## config.mk

```make
export PLATFORM = asap7
export DESIGN_NAME = stopwatch_ctrl
export DESIGN_NICKNAME = d
export VERILOG_FILES = /design/src/rtl/stopwatch_pkg.sv /design/src/rtl/btn_debounce.sv /design/src/rtl/stopwatch_ctrl.sv
export SDC_FILE = /design/constraint.sdc
export NUM_CORES = 1
export LEC_CHECK = 0
export ABC_AREA = 1
export CAP_MARGIN = 20
export CORE_MARGIN = 1
export CORE_UTILIZATION = 45
export CORNER = TC
export CTS_BUF_LIST = BUFx16f_ASAP7_75t_R
export CTS_CLUSTER_DIAMETER = 10
export CTS_CLUSTER_SIZE = 28
export DETAILED_ROUTE_END_ITERATION = 12
export DONT_BUFFER_PORTS = 1
export GPL_ROUTABILITY_DRIVEN = 0
export GPL_TIMING_DRIVEN = 0
export SETUP_SLACK_MARGIN = 40.0
export SLEW_MARGIN = 40
export SYNTH_ARGS = -nofsm -noshare
export SYNTH_HDL_FRONTEND = slang
export SYNTH_SLANG_ARGS = --single-unit
```

## constraint.sdc

```tcl
# times in ps, capacitances in fF
create_clock -name clk -period 300 [get_ports clk]
set_input_delay 30 -clock clk [delete_from_list [all_inputs] [get_ports clk]]
set_output_delay 30 -clock clk [all_outputs]
set_load 1 [all_outputs]
```

## src/rtl/stopwatch_pkg.sv

```systemverilog
// rtl/stopwatch_pkg.sv - shared state encoding and BCD constants for the stopwatch controller
package stopwatch_pkg;

  typedef enum logic [1:0] {
    ST_IDLE  = 2'd0,
    ST_RUN   = 2'd1,
    ST_PAUSE = 2'd2
  } state_t;

  localparam logic [3:0] BCD_MAX    = 4'd9;
  localparam int         NUM_DIGITS = 4;

endpackage

```

## src/rtl/btn_debounce.sv

```systemverilog
// rtl/btn_debounce.sv - 2-FF synchronizer, level debouncer and one-cycle press pulse
module btn_debounce #(
  parameter int DEB_CYCLES = 1000000
) (
  input  logic clk,
  input  logic rst,
  input  logic i_btn,
  output logic o_pulse
);

  localparam int CW = $clog2(DEB_CYCLES + 1);

  logic          r_sync1;
  logic          r_sync2;
  logic          r_level;
  logic          r_level_d;
  logic          r_pulse;
  logic [CW-1:0] r_cnt;

  always_ff @(posedge clk) begin
    if (rst) begin
      r_sync1   <= 1'b0;
      r_sync2   <= 1'b0;
      r_level   <= 1'b0;
      r_level_d <= 1'b0;
      r_pulse   <= 1'b0;
      r_cnt     <= '0;
    end else begin
      r_sync1   <= i_btn;
      r_sync2   <= r_sync1;
      r_level_d <= r_level;
      r_pulse   <= r_level & ~r_level_d;
      // Any sample agreeing with the accepted level restarts the stability run.
      if (r_sync2 != r_level) begin
        if (r_cnt == CW'(DEB_CYCLES - 1)) begin
          r_level <= r_sync2;
          r_cnt   <= '0;
        end else begin
          r_cnt <= r_cnt + CW'(1);
        end
      end else begin
        r_cnt <= '0;
      end
    end
  end

  assign o_pulse = r_pulse;

endmodule

```

## src/rtl/stopwatch_ctrl.sv

```systemverilog
// rtl/stopwatch_ctrl.sv - run/pause/clear sequencer, BCD up/down counter and display scan
module stopwatch_ctrl
  import stopwatch_pkg::*;
#(
  parameter int TICK_DIV   = 50000000,
  parameter int SCAN_DIV   = 100000,
  parameter int DEB_CYCLES = 1000000
) (
  input  logic        clk,
  input  logic        rst,
  input  logic        btn_start,
  input  logic        btn_clear,
  input  logic        up_down,
  output logic [15:0] digits,
  output logic [3:0]  an,
  output logic [3:0]  digit_sel,
  output logic        rc,
  output logic        running
);

  localparam int PW = $clog2(TICK_DIV);
  localparam int SW = $clog2(SCAN_DIV + 1);

  logic          w_start_pulse;
  logic          w_clear_pulse;
  logic          w_tick;
  logic          w_carry;
  logic [15:0]   w_next_digits;

  state_t        r_state;
  logic          r_running;
  logic [PW-1:0] r_presc;
  logic [15:0]   r_digits;
  logic          r_rc;
  logic [SW-1:0] r_scan_cnt;
  logic [1:0]    r_idx;
  logic [3:0]    r_an;
  logic [3:0]    r_digit_sel;

  btn_debounce #(.DEB_CYCLES(DEB_CYCLES)) u_deb_start (
    .clk     (clk),
    .rst     (rst),
    .i_btn   (btn_start),
    .o_pulse (w_start_pulse)
  );

  btn_debounce #(.DEB_CYCLES(DEB_CYCLES)) u_deb_clear (
    .clk     (clk),
    .rst     (rst),
    .i_btn   (btn_clear),
    .o_pulse (w_clear_pulse)
  );

  assign w_tick = (r_state == ST_RUN) && (r_presc == PW'(TICK_DIV - 1));

  // Ripple carry/borrow through the digits; a carry out of digit3 is the wrap.
  always_comb begin
    w_next_digits = r_digits;
    w_carry       = 1'b1;
    for (int i = 0; i < NUM_DIGITS; i++) begin
      if (w_carry) begin
        if (up_down) begin
          if (r_digits[4*i +: 4] >= BCD_MAX) begin
            w_next_digits[4*i +: 4] = 4'd0;
          end else begin
            w_next_digits[4*i +: 4] = r_digits[4*i +: 4] + 4'd1;
            w_carry = 1'b0;
          end
        end else begin
          if (r_digits[4*i +: 4] == 4'd0) begin
            w_next_digits[4*i +: 4] = BCD_MAX;
          end else begin
            w_next_digits[4*i +: 4] = r_digits[4*i +: 4] - 4'd1;
            w_carry = 1'b0;
          end
        end
      end
    end
  end

  always_ff @(posedge clk) begin
    if (rst) begin
      r_state   <= ST_IDLE;
      r_running <= 1'b0;
      r_presc   <= '0;
      r_digits  <= '0;
      r_rc      <= 1'b0;
    end else if (w_clear_pulse) begin
      r_state   <= ST_IDLE;
      r_running <= 1'b0;
      r_presc   <= '0;
      r_digits  <= '0;
      r_rc      <= 1'b0;
    end else begin
      r_rc <= w_tick & w_carry;
      if (w_tick) begin
        r_digits <= w_next_digits;
      end
      // Prescaler only advances in RUN, so PAUSE keeps the tick phase.
      if (r_state == ST_RUN) begin
        r_presc <= w_tick ? '0 : r_presc + PW'(1);
      end
      if (w_start_pulse) begin
        case (r_state)
          ST_IDLE, ST_PAUSE: begin
            r_state   <= ST_RUN;
            r_running <= 1'b1;
          end
          ST_RUN: begin
            r_state   <= ST_PAUSE;
            r_running <= 1'b0;
          end
          default: begin
            r_state   <= ST_IDLE;
            r_running <= 1'b0;
          end
        endcase
      end
    end
  end

  always_ff @(posedge clk) begin
    if (rst) begin
      r_scan_cnt  <= '0;
      r_idx       <= 2'd0;
      r_an        <= 4'b1110;
      r_digit_sel <= 4'd0;
    end else begin
      r_an        <= ~(4'b0001 << r_idx);
      r_digit_sel <= r_digits[{r_idx, 2'b00} +: 4];
      if (r_scan_cnt == SW'(SCAN_DIV - 1)) begin
        r_scan_cnt <= '0;
        r_idx      <= r_idx + 2'd1;
      end else begin
        r_scan_cnt <= r_scan_cnt + SW'(1);
      end
    end
  end

  assign digits    = r_digits;
  assign an        = r_an;
  assign digit_sel = r_digit_sel;
  assign rc        = r_rc;
  assign running   = r_running;

endmodule

```

## Yosys cells after proc, flatten, opt, wreduce, memory -nomap -nowiden

Cells that the tools add are included.

- Flip-flop bits (word level): 123
- Bits in latches: 0
- Memory bits (writable): 0
- ROM bits: 0
- Word-level logic and storage cells: 105
- Memories kept: 0

- Add/sub/neg operators: 13
- Multipliers: 0
- Divide/modulo/power cells: 0
- Order comparisons: 4
- Eq/ne operators: 8
- Shift-type cells: 2
- Multiplexer cells: 30
- Bitwise gates (word level): 8
- Reductions and logical operators: 16

Operator list:

| operator | count |
|---|---|
| $mux 4 | 12 |
| $add 20x1->20 const B | 2 |
| $eq 20x20->1 const B | 2 |
| $add 26x1->26 const B | 1 |
| $eq 26x26->1 const B | 1 |
| $mux 26 | 1 |
| $add 17x1->17 const B | 1 |
| $eq 17x17->1 const B | 1 |
| $add 4x1->4 const B | 4 |
| $ge 4x4->1 const B | 4 |
| $logic_not 4->1 | 4 |
| $mux 1 | 16 |
| $shiftx 16x5->4 | 1 |
| $sub 4x1->4 const B | 4 |
| $reduce_and 2->1 | 5 |
| $reduce_or 2->1 | 3 |
| $reduce_or 3->1 | 2 |
| $not 1->1 | 4 |
| $not 4->4 | 1 |
| $pmux 2 s2 | 1 |
| $shl 1x2->4 const A | 1 |
| $and 1x1->1 | 3 |
| $add 2x1->2 const B | 1 |
| $eq 2x1->1 const B | 1 |
| other kinds (4) | 5 |

## Longest topological paths before layout

Gate-level depths: netlist of the first run.

- Depth in word-level cells: 7
- Gate-level depth with buffers: 9
- Mapped depth without buffers: 9

## Modules after synthesis

Synthesis of the first run repeated with hierarchy kept, for this count alone.

- Cell total of the unflattened synthesis: 846
- Area total of the unflattened synthesis: 105.515 µm²

By module, submodules not included:

| module | instances | cells an instance | area an instance (µm²) |
|---|---|---|---|
| stopwatch_ctrl | 1 | 556 | 66.208 |
| btn_debounce | 2 | 145 | 19.654 |

## Worst setup path before layout of the first run

No wires, ideal clock.

- Kind: register -> register
- Start point: register r_presc[12]
- End point: register r_presc[13]
- Library setup time: 20.2 ps
- Arrival time: 253.3 ps
- Required time: 279.8 ps
- Path slack: 26.5 ps
- Cell stages (with the launch flop): 9
- Clock period less this slack: 273.5 ps
- Cells stage by stage: DFFHQNx1 -> NOR2x1 -> NAND2x2 -> INVx1 -> AND3x1 -> AND2x2 -> AOI21x1 -> BUFx6f -> AND3x2

- Word-level cells in the longest chain between the ends: 3
- Elaborated cells on any way between the ends: 4
- Classes of those cells: 1 x add/sub; 1 x eq/ne; 1 x mux; 1 x reduce/logical

Ends and longest elaborated chain:

| what | RTL line | RTL |
|---|---|---|
| from (decl) | stopwatch_ctrl.sv:32 | `logic [PW-1:0] r_presc;` |
| from (signal assigned) | stopwatch_ctrl.sv:101 | `r_presc <= w_tick ? '0 : r_presc + PW'(1);` |
| parallel branches: the longest is 2 deep, another holds $add 26x1->26 | n/a |  |
| $mux 26 (*) | stopwatch_ctrl.sv:101 |  |

Every way passes the cells marked *.
A chain may end at the register's enable or synchronous reset.

## Worst setup path in the final report of the first run

- Start point: register r_presc[22]
- End point: register r_presc[12]

- Word-level cells in the longest chain between the ends: 3

Ends and longest elaborated chain:

| what | RTL line | RTL |
|---|---|---|
| $eq 26x26->1 | stopwatch_ctrl.sv:54 | `assign w_tick = (r_state == ST_RUN) && (r_presc == PW'(TICK_DIV - 1));` |
| $logic_and 1x1->1 | stopwatch_ctrl.sv:54 |  |
| $mux 26 | stopwatch_ctrl.sv:101 |  |

Every way passes these cells.

==> impl_metrics.csv, run 1 <==
group,metric,value,unit
global_routing,grt-ovfl-total,0,
global_routing,grt_pass1_wl,2842,µm
sta,tightest_slew,67.00,ps
clocking,htree_levels,4,
synthesis,synth_area_per_cell,0.1241,µm²
floorplan,die_height,16.64,µm
floorplan,coreArea,208.6,µm²
cells_and_area,drive_above_1_share,0.3275,
min_path,worstHoldEndpoint,"u_deb_start.r_level$_SDFFE_PP0P_",
min_path,min_path_cells,3,
sta,slew_headroom,0.7906,
critical_path,worstPathRequired,346,ps
routing,drtIter0Drc,81,
pwr,ir_drop,5.586,mV
routing,drc,0,
critical_path,start_kind,"flop",
min_path,hp-class,"in -> reg",
global_routing,grt_pass1_vias,6346,
floorplan,io_pins,31,
synthesis,synthesis.instances,777,
placement,dpl.hpwl,1198,µm
placement,io_buffers,0,
global_routing,grt_usage,0.07670,
synthesis,synthArstFlopShare,0,
cells_and_area,final_common_cell,"DFFHQNx1",
clocking,cts_made_buffers,17,
synthesis,ys_ff_latch,122,
cells_and_area,syn_to_final_growth,21.94,%
pwr,finalPower,1.169,mW
global_routing,grt_max_degree,17,
critical_path,cp.arrival,314,ps
cells_and_area,insertedDiodeCount,0,
critical_path,r2r_slack,32,ps
critical_path,crit_type,"reg -> reg",
cells_and_area,mostFrequentLayoutCells,"DFFHQNx1, INVx1, NAND2x1, BUFx3, NOR2x1",
sta,fin_crit_sh,0.8939,
synthesis,ys_warn_count,1,
sta,setup_violations,0,
synthesis,ys.flop_type,"DFFHQNx1",
clocking,path_clk_slew,11,ps
clocking,clkLatencyLatePin,62,ps
cells_and_area,final_area,117.6,µm²
min_path,worstHoldStart,"rst",
sta,fin_worst_skew,8.962,ps
pwr,powerDensity,9947,nW/µm²
critical_path,worst_setup_path_end_kind,"flop",
floorplan,start_util,0.4621,
synthesis,syn_nets,782,
synthesis,syn-cell-area,96.42,µm²
critical_path,rr_worst_depth,8,
routing,dr_total_vias,6473,
cells_and_area,fin_util,0.5635,
placement,place_area,100.0,µm²
clocking,clk_path_buf_depth,2,
routing,routed_wl,1703,µm
critical_path,critPathMaxFanout,5,
pwr,p_leak,119.1,nW
routing,wl_per_cell,1.676,µm
sta,rsz0062_at_grt,"yes",
sta,fmax,3.729,GHz
cells_and_area,layout.nets,903,
routing,drt_pre_antenna_iters,4,
clocking,cts_root_buf,"BUFx16f",
sta,finalCriticalPeriod,268.2,ps
run_status,status,"finished clean",
clocking,clock_sinks,122,
critical_path,r2r-end,"r_presc[12]$_SDFFE_PP0P_",
sta,hold_viol,0,
critical_path,r2r-start,"r_presc[22]$_SDFFE_PP0P_",
synthesis,synth_cell_types,38,
floorplan,rows,53,
synthesis,ys_seq_area_frac,0.3690,
job,drv_cap,0,
routing,ant_nets,0,
floorplan,die_area,276.8,µm²
sta,drv_slew,0,
synthesis,yosysTopAreaCell,"DFFHQNx1",
synthesis,ys_top_cells_by_area,"DFFHQNx1, NAND2x1, NOR2x1, AND3x1, INVx1",
sta,fin_tns_setup,0,ps
synthesis,yosysTopAreaCellShare,0.3690,
routing,vias_per_cell,6.371,
clocking,cts_tree,"built",
floorplan,die_w,16.64,µm
[final cells by class]
type,count,area (µm²)
timing repair buffer,101,9.317
fill,1045,91.07
buffer,16,1.735
multi-input combinational,524,55.87
tap,106,3.091
inverter,116,5.438
sequential,122,35.59
clock buffer,18,5.774
clock inverter,13,0.7582
[report_power, final]
group / leakage [nW] / internal, mW / switching, mW
Clock: 9.87 / 0.418 / 0.226
Sequential: 26.7 / 0.489 / 0.00113
Combinational: 82.5 / 0.0134 / 0.0211
Total: 119 / 0.921 / 0.249
[state kept, by name, summed over array words and instances (netlist names), 2 cells and up]
name,cells
an,4
digit_sel,4
digits,16
r_idx,2
r_presc,26
r_scan_cnt,17
u_deb_clear.r_cnt,20
u_deb_start.r_cnt,20
[synth_stat cells, types with 18 or more instances]
master and instances:
AO21x1 32, DFFHQNx1 122, NAND3x1 18, NAND2x1 92, NOR2x1 91, OA21x2 20, AOI21x1 36, OAI21x1 26
INVx1 101, AND2x2 36, OR3x1 18, AND3x1 56
[stage by stage]
step	hold WS [ps]	setup slack (ps)	instances
6_report	10.24	31.84	1016
5_1_grt	7.304	20.99	1016
4_1_cts	7.773	28.70	984
3_5_place_dp	37.56	7.391	883
3_3_place_gp	37.41	9.656	883
2_1_floorplan	37.05	30.50	777
[critical path, stage by stage, from the launching register on]
cell and delay, ps:
DFFHQNx1 55, NOR2x1 21, NAND3x1 24, INVx2 19, AND3x4 29, AND2x4 18
AOI21x1 26, BUFx6f 29, AND3x2 28
[metal layers]
metal,vias up,share of wire,GRT usage,routed length [µm]
M1,2758,-,-,-
M2,3526,0.40,0.1646,687
M3,169,0.52,0.1650,886
M4,20,0.063,0.02536,108
M5,0,0.012,0.01610,20
M6,0,0,0,0
M7,-,0,0,0
[worst max-delay path by stage]
stage,from,slack (ps),endpoint
2_1_floorplan,u_deb_start.r_cnt[2]$_SDFF_PP0_,30,u_deb_start.r_cnt[16]$_SDFF_PP0_
3_3_place_gp,r_presc[21]$_SDFFE_PP0P_,10,r_presc[13]$_SDFFE_PP0P_
3_5_place_dp,r_presc[21]$_SDFFE_PP0P_,7,r_presc[12]$_SDFFE_PP0P_
4_1_cts,u_deb_start.r_cnt[6]$_SDFF_PP0_,29,u_deb_start.r_cnt[12]$_SDFF_PP0_
5_1_grt,u_deb_start.r_cnt[6]$_SDFF_PP0_,21,u_deb_start.r_cnt[12]$_SDFF_PP0_
6_report,r_presc[22]$_SDFFE_PP0P_,32,r_presc[12]$_SDFFE_PP0P_
[what timing repair did]
| action | CTS | global route |
|---|---|---|
| hold endpoints to repair | 9 | 0 |
| hold buffers | 5 | 0 |
| setup buffers | 63 | 32 |
| gates resized for setup | 13 | 20 |
| pin swaps | 46 | 54 |
| setup endpoints to repair | 66 | 52 |
| cloned | 2 | 0 |
[kinds of logic after synthesis]
logic type,count (synthesis),synth area share
AND/OR/NAND/NOR,379,0.3897
buffers and inverters,132,0.07137
AO/OA/AOI/OAI,130,0.1467
flip-flops,122,0.3690
XOR/XNOR,14,0.02329
No activity file was read; power rests on OpenSTA's default activity.
==> run 2, diff against run 1 <==
--- a/config.mk
+++ b/config.mk
@@ -5,7 +5,6 @@
 export SDC_FILE = /design/constraint.sdc
 export NUM_CORES = 1
 export LEC_CHECK = 0
-export ABC_AREA = 1
 export CAP_MARGIN = 20
 export CORE_MARGIN = 1
 export CORE_UTILIZATION = 45
==> impl_metrics.csv, run 2 <==
group,metric,value,unit
critical_path,worstPathRequired,349,ps
clocking,cts_made_buffers,17,
synthesis,syn_nets,664,
synthesis,synth_area_per_cell,0.1300,µm²
critical_path,cp.arrival,388,ps
critical_path,start_kind,"flop",
global_routing,grt_usage,0.08031,
synthesis,ys_ff_latch,122,
cells_and_area,insertedDiodeCount,0,
routing,routed_wl,1617,µm
routing,dr_total_vias,6086,
floorplan,die_area,249.5,µm²
synthesis,yosysTopAreaCell,"DFFHQNx1",
critical_path,slowest_delay,52,ps
routing,drtIter0Drc,84,
pwr,power.internal,0.9249,mW
global_routing,grt_max_degree,17,
clocking,cts_root_buf,"BUFx16f",
synthesis,yosysTopAreaCellShare,0.4152,
critical_path,path_buf_inv,4,
critical_path,crit_slowest_cell,"DFFHQNx1",
synthesis,synthesis.instances,659,
floorplan,coreArea,185.9,µm²
synthesis,ys_top_cells_by_area,"DFFHQNx1, AND3x1, NAND2x1, OR3x1, OA211x2",
cells_and_area,seqCellArea,35.58,µm²
global_routing,grt-ovfl-total,0,
min_path,worstHoldStart,"rst",
critical_path,rr_worst_depth,10,
critical_path,crit_type,"reg -> reg",
synthesis,yosysMostFrequentCell,"DFFHQNx1",
critical_path,r2r-end,"digits[7]$_SDFFE_PP0P_",
placement,dp.cells,759,
run_status,violations,"setup timing",
critical_path,crit_chain,"OR3x1 -> OR4x1 -> BUFx6f -> OR3x1 -> BUFx3 -> BUFx3 -> OR4x1 -> BUFx6f -> OR2x2 -> OA211x2",
synthesis,syn-cell-area,85.67,µm²
min_path,hp-class,"in -> reg",
global_routing,grt_pass1_vias,5719,
critical_path,r2r-start,"r_presc[2]$_SDFFE_PP0P_",
routing,route.m4.wl,101,µm
clocking,htree_levels,4,
clocking,clock_sinks,122,
floorplan,die_w,15.80,µm
cells_and_area,mostFrequentLayoutCells,"DFFHQNx1, AND3x1, NAND2x1",
floorplan,die_height,15.80,µm
synthesis,synth_common_cells,"DFFHQNx1, AND3x1, NAND2x1",
routing,wl_per_cell,1.846,µm
sta,setup_violations,50,
pwr,powerDensity,11010,nW/µm²
routing,drc,0,
critical_path,critPathMaxFanout,6,
cells_and_area,nFillCells,973,
routing,drt_pre_antenna_iters,4,
synthesis,synthArstFlopShare,0,
cells_and_area,final_common_cell,"DFFHQNx1",
critical_path,worst_setup_path_end_kind,"flop",
placement,dpl.hpwl,1035,µm
clocking,clk_path_buf_depth,2,
pwr,p_clk_frac,0.551,
routing,routed.top_layer,"M5",
floorplan,start_util,0.4609,
sta,fin_worst_skew,6.002,ps
sta,fmax,2.956,GHz
sta,hold_viol,0,
pwr,comb_power_share,0.030,
floorplan,io_pins,31,
run_status,status,"finished, violations left",
clocking,cts_tree,"built",
routing,routed-wl-m3,821,µm
floorplan,rows,50,
cells_and_area,largest_register_ff_count,26,
clocking,clkLatencyLatePin,60,ps
routing,m2_length,664,µm
sta,worst_slack,-38.35,ps
pwr,p_leak,118.8,nW
pwr,pwr-share-seq,0.418,
global_routing,grt_pass1_wl,2611,µm
sta,slew_headroom,0.7198,
synthesis,synth_cell_types,30,
pwr,p_switching,0.2477,mW
routing,vias_per_cell,6.947,
cells_and_area,syn_to_final_growth,24.39,%
sta,finalCriticalPeriod,338.3,ps
cells_and_area,regMostFlops,"r_presc",
cells_and_area,reg_top3,"r_presc (26), u_deb_clear.r_cnt (20), u_deb_start.r_cnt (20)",
critical_path,r2r_slack,-38,ps
synthesis,ys.flop_type,"DFFHQNx1",
sta,rsz0062_at_grt,"yes",
sta,fin_crit_sh,1.128,
synthesis,ys_warn_count,1,
sta,drv_slew,0,
critical_path,cp_top_family,"simple AND/OR/NAND/NOR gates",
placement,pre_cts_ws,-84.65,ps
placement,io_buffers,0,
pwr,power_switching_share,0.2112,
cells_and_area,final_cells,876,
clocking,path_clk_slew,10,ps
min_path,worstHoldEndpoint,"u_deb_start.r_sync2$_SDFF_PP0_",
pwr,ir_drop,5.355,mV
cells_and_area,layout.nets,772,
cells_and_area,multiInputGateArea,46.48,µm²
min_path,min_path_cells,2,
synthesis,ys_seq_area_frac,0.4152,
job,drv_cap,0,
routing,ant_nets,0,
sta,tightest_slew,89.67,ps
cells_and_area,drive_above_1_share,0.3737,
[run 2: changes by cell type in the layout (fill, tap and decap cells not counted), sizes merged, moves of 13 or more]
cell / change
AOI21: -28
NAND3: -19
AND3: +14
OR2: +17
NOR2: -82
NAND2: -33
OA211: +21
OR3: +32
INV: -69
AO21: -15
OR5: +13
[run 2: how the worst max path moves through the flow]
stage / start / to / cells past startpoint
finish: r_presc[2]$_SDFFE_PP0P_ / digits[7]$_SDFFE_PP0P_ / 10
global route: r_presc[2]$_SDFFE_PP0P_ / digits[7]$_SDFFE_PP0P_ / 10
CTS: r_presc[1]$_SDFFE_PP0P_ / digits[8]$_SDFFE_PP0P_ / 9
detailed placement: u_deb_clear.r_cnt[0]$_SDFF_PP0_ / u_deb_clear.r_cnt[19]$_SDFF_PP0_ / 7
global placement: u_deb_clear.r_cnt[0]$_SDFF_PP0_ / u_deb_clear.r_cnt[19]$_SDFF_PP0_ / 7
floorplan: u_deb_clear.r_cnt[0]$_SDFF_PP0_ / u_deb_clear.r_cnt[19]$_SDFF_PP0_ / 7
[run 2: power by group through the flow]
stage          Combinational, mW  Clock (mW)  Sequential, mW
2_1_floorplan             0.0205           0           0.503
3_3_place_gp              0.0241           0           0.503
3_5_place_dp              0.0243           0           0.503
4_1_cts                   0.0337       0.650           0.491
5_1_grt                   0.0371       0.666           0.490
6_report                  0.0355       0.647           0.491
[run 2: logic make-up after synthesis]
kind of cell,Yosys count,share of synthesized area
xor+xnor,28,0.05259
buf+inv,89,0.05922
simple gates,321,0.3443
compound gates,99,0.1287
flops,122,0.4152
[run 2: timing repair]
action,CTS,global route
resized for setup,39,28
hold endpoints to repair,5,0
pin swaps,52,42
hold buffers,7,0
setup buffers,60,16
gates cloned,4,2
setup endpoints to repair,85,89
[run 2: routing by layer]
metal / track usage / vias to the layer above
M7: 0 / -
M5: 0.01950 / 0
M4: 0.02560 / 36
M3: 0.1655 / 237
M2: 0.1797 / 3328
M1: - / 2485
M6: 0 / 0
[run 2: per-stage QoR]
step / power [mW] / cell area (µm²) / TNS, ps / hold slack, ps / utilization
global placement: 0.5269 / 89.16 / -1927 / 36.36 / 0.4796
finish: 1.173 / 106.6 / -1095 / 5.142 / 0.5733
floorplan: 0.5231 / 86.24 / -1263 / 36.05 / -
detailed placement: 0.5271 / 89.16 / -2098 / 36.39 / 0.4796
CTS: 1.174 / 103.6 / -798.2 / 1.186 / 0.5573
global route: 1.194 / 106.6 / -1541 / 4.733 / 0.5733
[run 2: layout make-up]
| class | instances | area share |
|---|---|---|
| Inverter | 50 | 0.02066 |
| Timing Repair Buffer | 89 | 0.08688 |
| Buffer | 39 | 0.03448 |
| Multi-Input combinational cell | 448 | 0.4362 |
| Sequential cell | 122 | 0.3338 |
| Tap cell | 100 | 0.02736 |
| Clock buffer | 18 | 0.05418 |
| Clock inverter | 10 | 0.006430 |
==> run 3, diff against run 2 <==
==> constraint.sdc (replaced) <==
# times in ps, capacitances in fF
create_clock -name clk -period 400 [get_ports clk]
set_input_delay 40 -clock clk [delete_from_list [all_inputs] [get_ports clk]]
set_output_delay 40 -clock clk [all_outputs]
set_load 1 [all_outputs]
==> impl_metrics.csv, run 3 (synthesized netlist as in run 2, its figures left out) <==
group,metric,value,unit
floorplan,die_w,15.80,µm
min_path,hp-class,"in -> reg",
critical_path,rr_worst_depth,10,
routing,wl_per_cell,1.784,µm
cells_and_area,multiInputGateArea,45.04,µm²
sta,drv_slew,0,
cells_and_area,largest_register_ff_count,26,
sta,rsz0062_at_grt,"yes",
routing,vias_per_cell,6.945,
critical_path,slowest_delay,57,ps
critical_path,endpoint,"digits[11]$_SDFFE_PP0P_",
floorplan,rows,50,
sta,fmax,2.782,GHz
critical_path,critPathMaxFanout,7,
routing,route.m4.wl,104,µm
cells_and_area,syn_to_final_growth,15.66,%
critical_path,crit_top_cell,"BUFx6f",
critical_path,r2r_slack,41,ps
global_routing,grt_pass1_vias,5372,
sta,finalCriticalPeriod,359.4,ps
cells_and_area,regMostFlops,"r_presc",
sta,hold_viol,0,
routing,dr_total_vias,5716,
cells_and_area,nFillCells,927,
critical_path,crit_slowest_cell,"OR5x1",
sta,fin_worst_skew,10.37,ps
sta,tightest_slew,88.48,ps
cells_and_area,final_common_cell,"DFFHQNx1",
sta,fin_crit_sh,0.8986,
pwr,p_leak,100.9,nW
global_routing,grt_usage,0.07438,
run_status,status,"finished clean",
cells_and_area,insertedDiodeCount,0,
routing,routed-wl-m3,726,µm
clocking,cts_root_buf,"BUFx16f",
clocking,clk_path_buf_depth,2,
critical_path,r2r-start,"r_presc[2]$_SDFFE_PP0P_",
routing,drt_pre_antenna_iters,4,
critical_path,worst_setup_path_end_kind,"flop",
critical_path,r2r-end,"digits[11]$_SDFFE_PP0P_",
floorplan,start_util,0.4609,
clocking,cts_made_buffers,17,
sta,slew_headroom,0.7235,
floorplan,io_pins,31,
critical_path,crit_start,"r_presc[2]$_SDFFE_PP0P_",
sta,hold_slack,4.322,ps
routing,drc,0,
placement,io_buffers,0,
critical_path,worstPathRequired,449,ps
placement,dpl.hpwl,1031,µm
job,drv_cap,0,
global_routing,grt-ovfl-total,0,
critical_path,start_kind,"flop",
critical_path,crit_chain,"OR3x1 -> OR4x1 -> BUFx6f -> OR3x1 -> BUFx6f -> OR5x1 -> BUFx6f -> BUFx6f -> OR3x1 -> AND3x1",
routing,routed_wl,1468,µm
clocking,path_clk_slew,11,ps
cells_and_area,drive_above_1_share,0.3112,
sta,setup_violations,0,
floorplan,die_area,249.5,µm²
global_routing,grt_pass1_wl,2416,µm
floorplan,die_height,15.80,µm
clocking,htree_levels,4,
cells_and_area,layout.nets,715,
cells_and_area,seqCellArea,35.58,µm²
floorplan,coreArea,185.9,µm²
sta,fin_tns_setup,0,ps
cells_and_area,reg_top3,"r_presc (26), u_deb_clear.r_cnt (20), u_deb_start.r_cnt (20)",
routing,m2_length,605,µm
pwr,powerDensity,9354,nW/µm²
clocking,cts_tree,"built",
routing,ant_nets,0,
global_routing,grt_max_degree,17,
cells_and_area,mostFrequentLayoutCells,"DFFHQNx1, AND3x1, NAND2x1",
critical_path,crit_type,"reg -> reg",
clocking,clock_sinks,122,
pwr,ir_drop,4.393,mV
clocking,clkLatencyLatePin,62,ps
critical_path,cp.arrival,409,ps
routing,drtIter0Drc,130,
[run 3: cell types whose count changed in the layout (fill, tap and decap cells not counted), moves of 4 or more]
cell and delta:
AND2x2 +11, AND2x4 -11, BUFx3 -29, BUFx6f -31, NOR2x1 +4, NOR2x2 -4
[run 3: worst min path at each step]
| stage | from | to | slack (ps) | cells after the start |
|---|---|---|---|---|
| 6_report | rst | r_scan_cnt[3]$_SDFF_PP0_ | 4 | 2 |
| 5_1_grt | rst | r_scan_cnt[3]$_SDFF_PP0_ | 4 | 2 |
| 4_1_cts | rst | r_scan_cnt[3]$_SDFF_PP0_ | 4 | 2 |
| 3_5_place_dp | btn_clear | u_deb_clear.r_sync1$_SDFF_PP0_ | 46 | 1 |
| 3_3_place_gp | btn_clear | u_deb_clear.r_sync1$_SDFF_PP0_ | 46 | 1 |
| 2_1_floorplan | btn_clear | u_deb_clear.r_sync1$_SDFF_PP0_ | 46 | 1 |
[run 3: timing repair]
| action | 4_1_cts | 5_1_grt |
|---|---|---|
| gates resized for setup | 2 | 12 |
| hold endpoints to repair | 2 | 0 |
| hold buffers | 4 | 0 |
| pin swaps | 4 | 10 |
| setup buffers | 8 | 20 |
| endpoints found under the setup margin | 21 | 15 |
[run 3: through the flow]
step / worst slack (ps) / utilization / area (µm²) / power, mW / std cells
floorplan: 30.84 / - / 85.67 / 0.3917 / 659
finish: 40.58 / 0.5330 / 99.09 / 0.9268 / 823
global route: 34.07 / 0.5330 / 99.09 / 0.9467 / 823
global placement: 16.53 / 0.4765 / 88.59 / 0.3945 / 759
CTS: 40.74 / 0.5220 / 97.03 / 0.9320 / 803
detailed placement: 14.27 / 0.4765 / 88.59 / 0.3945 / 759
[run 3: power breakdown]
group,internal [mW],switching [mW]
Clock,0.354,0.186
Sequential,0.367,0.00143
Combinational,0.00771,0.0110
Total,0.728,0.199
[run 3: critical path, delay by kind of cell (launching register included)]
family / cells / cell delay (ps)
AND/OR/NAND/NOR: 6 / 205
flip-flops: 1 / 53
buffers and inverters: 4 / 87
[run 3: area by class of cell]
cell class | instances | share of cell area
Clock buffer | 20 | 0.06474
Clock inverter | 12 | 0.01015
Inverter | 50 | 0.02207
Sequential cell | 122 | 0.3590
Tap cell | 100 | 0.02943
Timing Repair Buffer | 32 | 0.02855
Multi-Input combinational cell | 448 | 0.4545
Buffer | 39 | 0.03149
[run 3: per-layer routing]
| metal | share of wire | GRT usage |
|---|---|---|
| M4 | 0.071 | 0.02910 |
| M2 | 0.41 | 0.1624 |
| M6 | 0 | 0 |
| M5 | 0.021 | 0.02082 |
| M3 | 0.49 | 0.1504 |
| M7 | 0 | 0 |
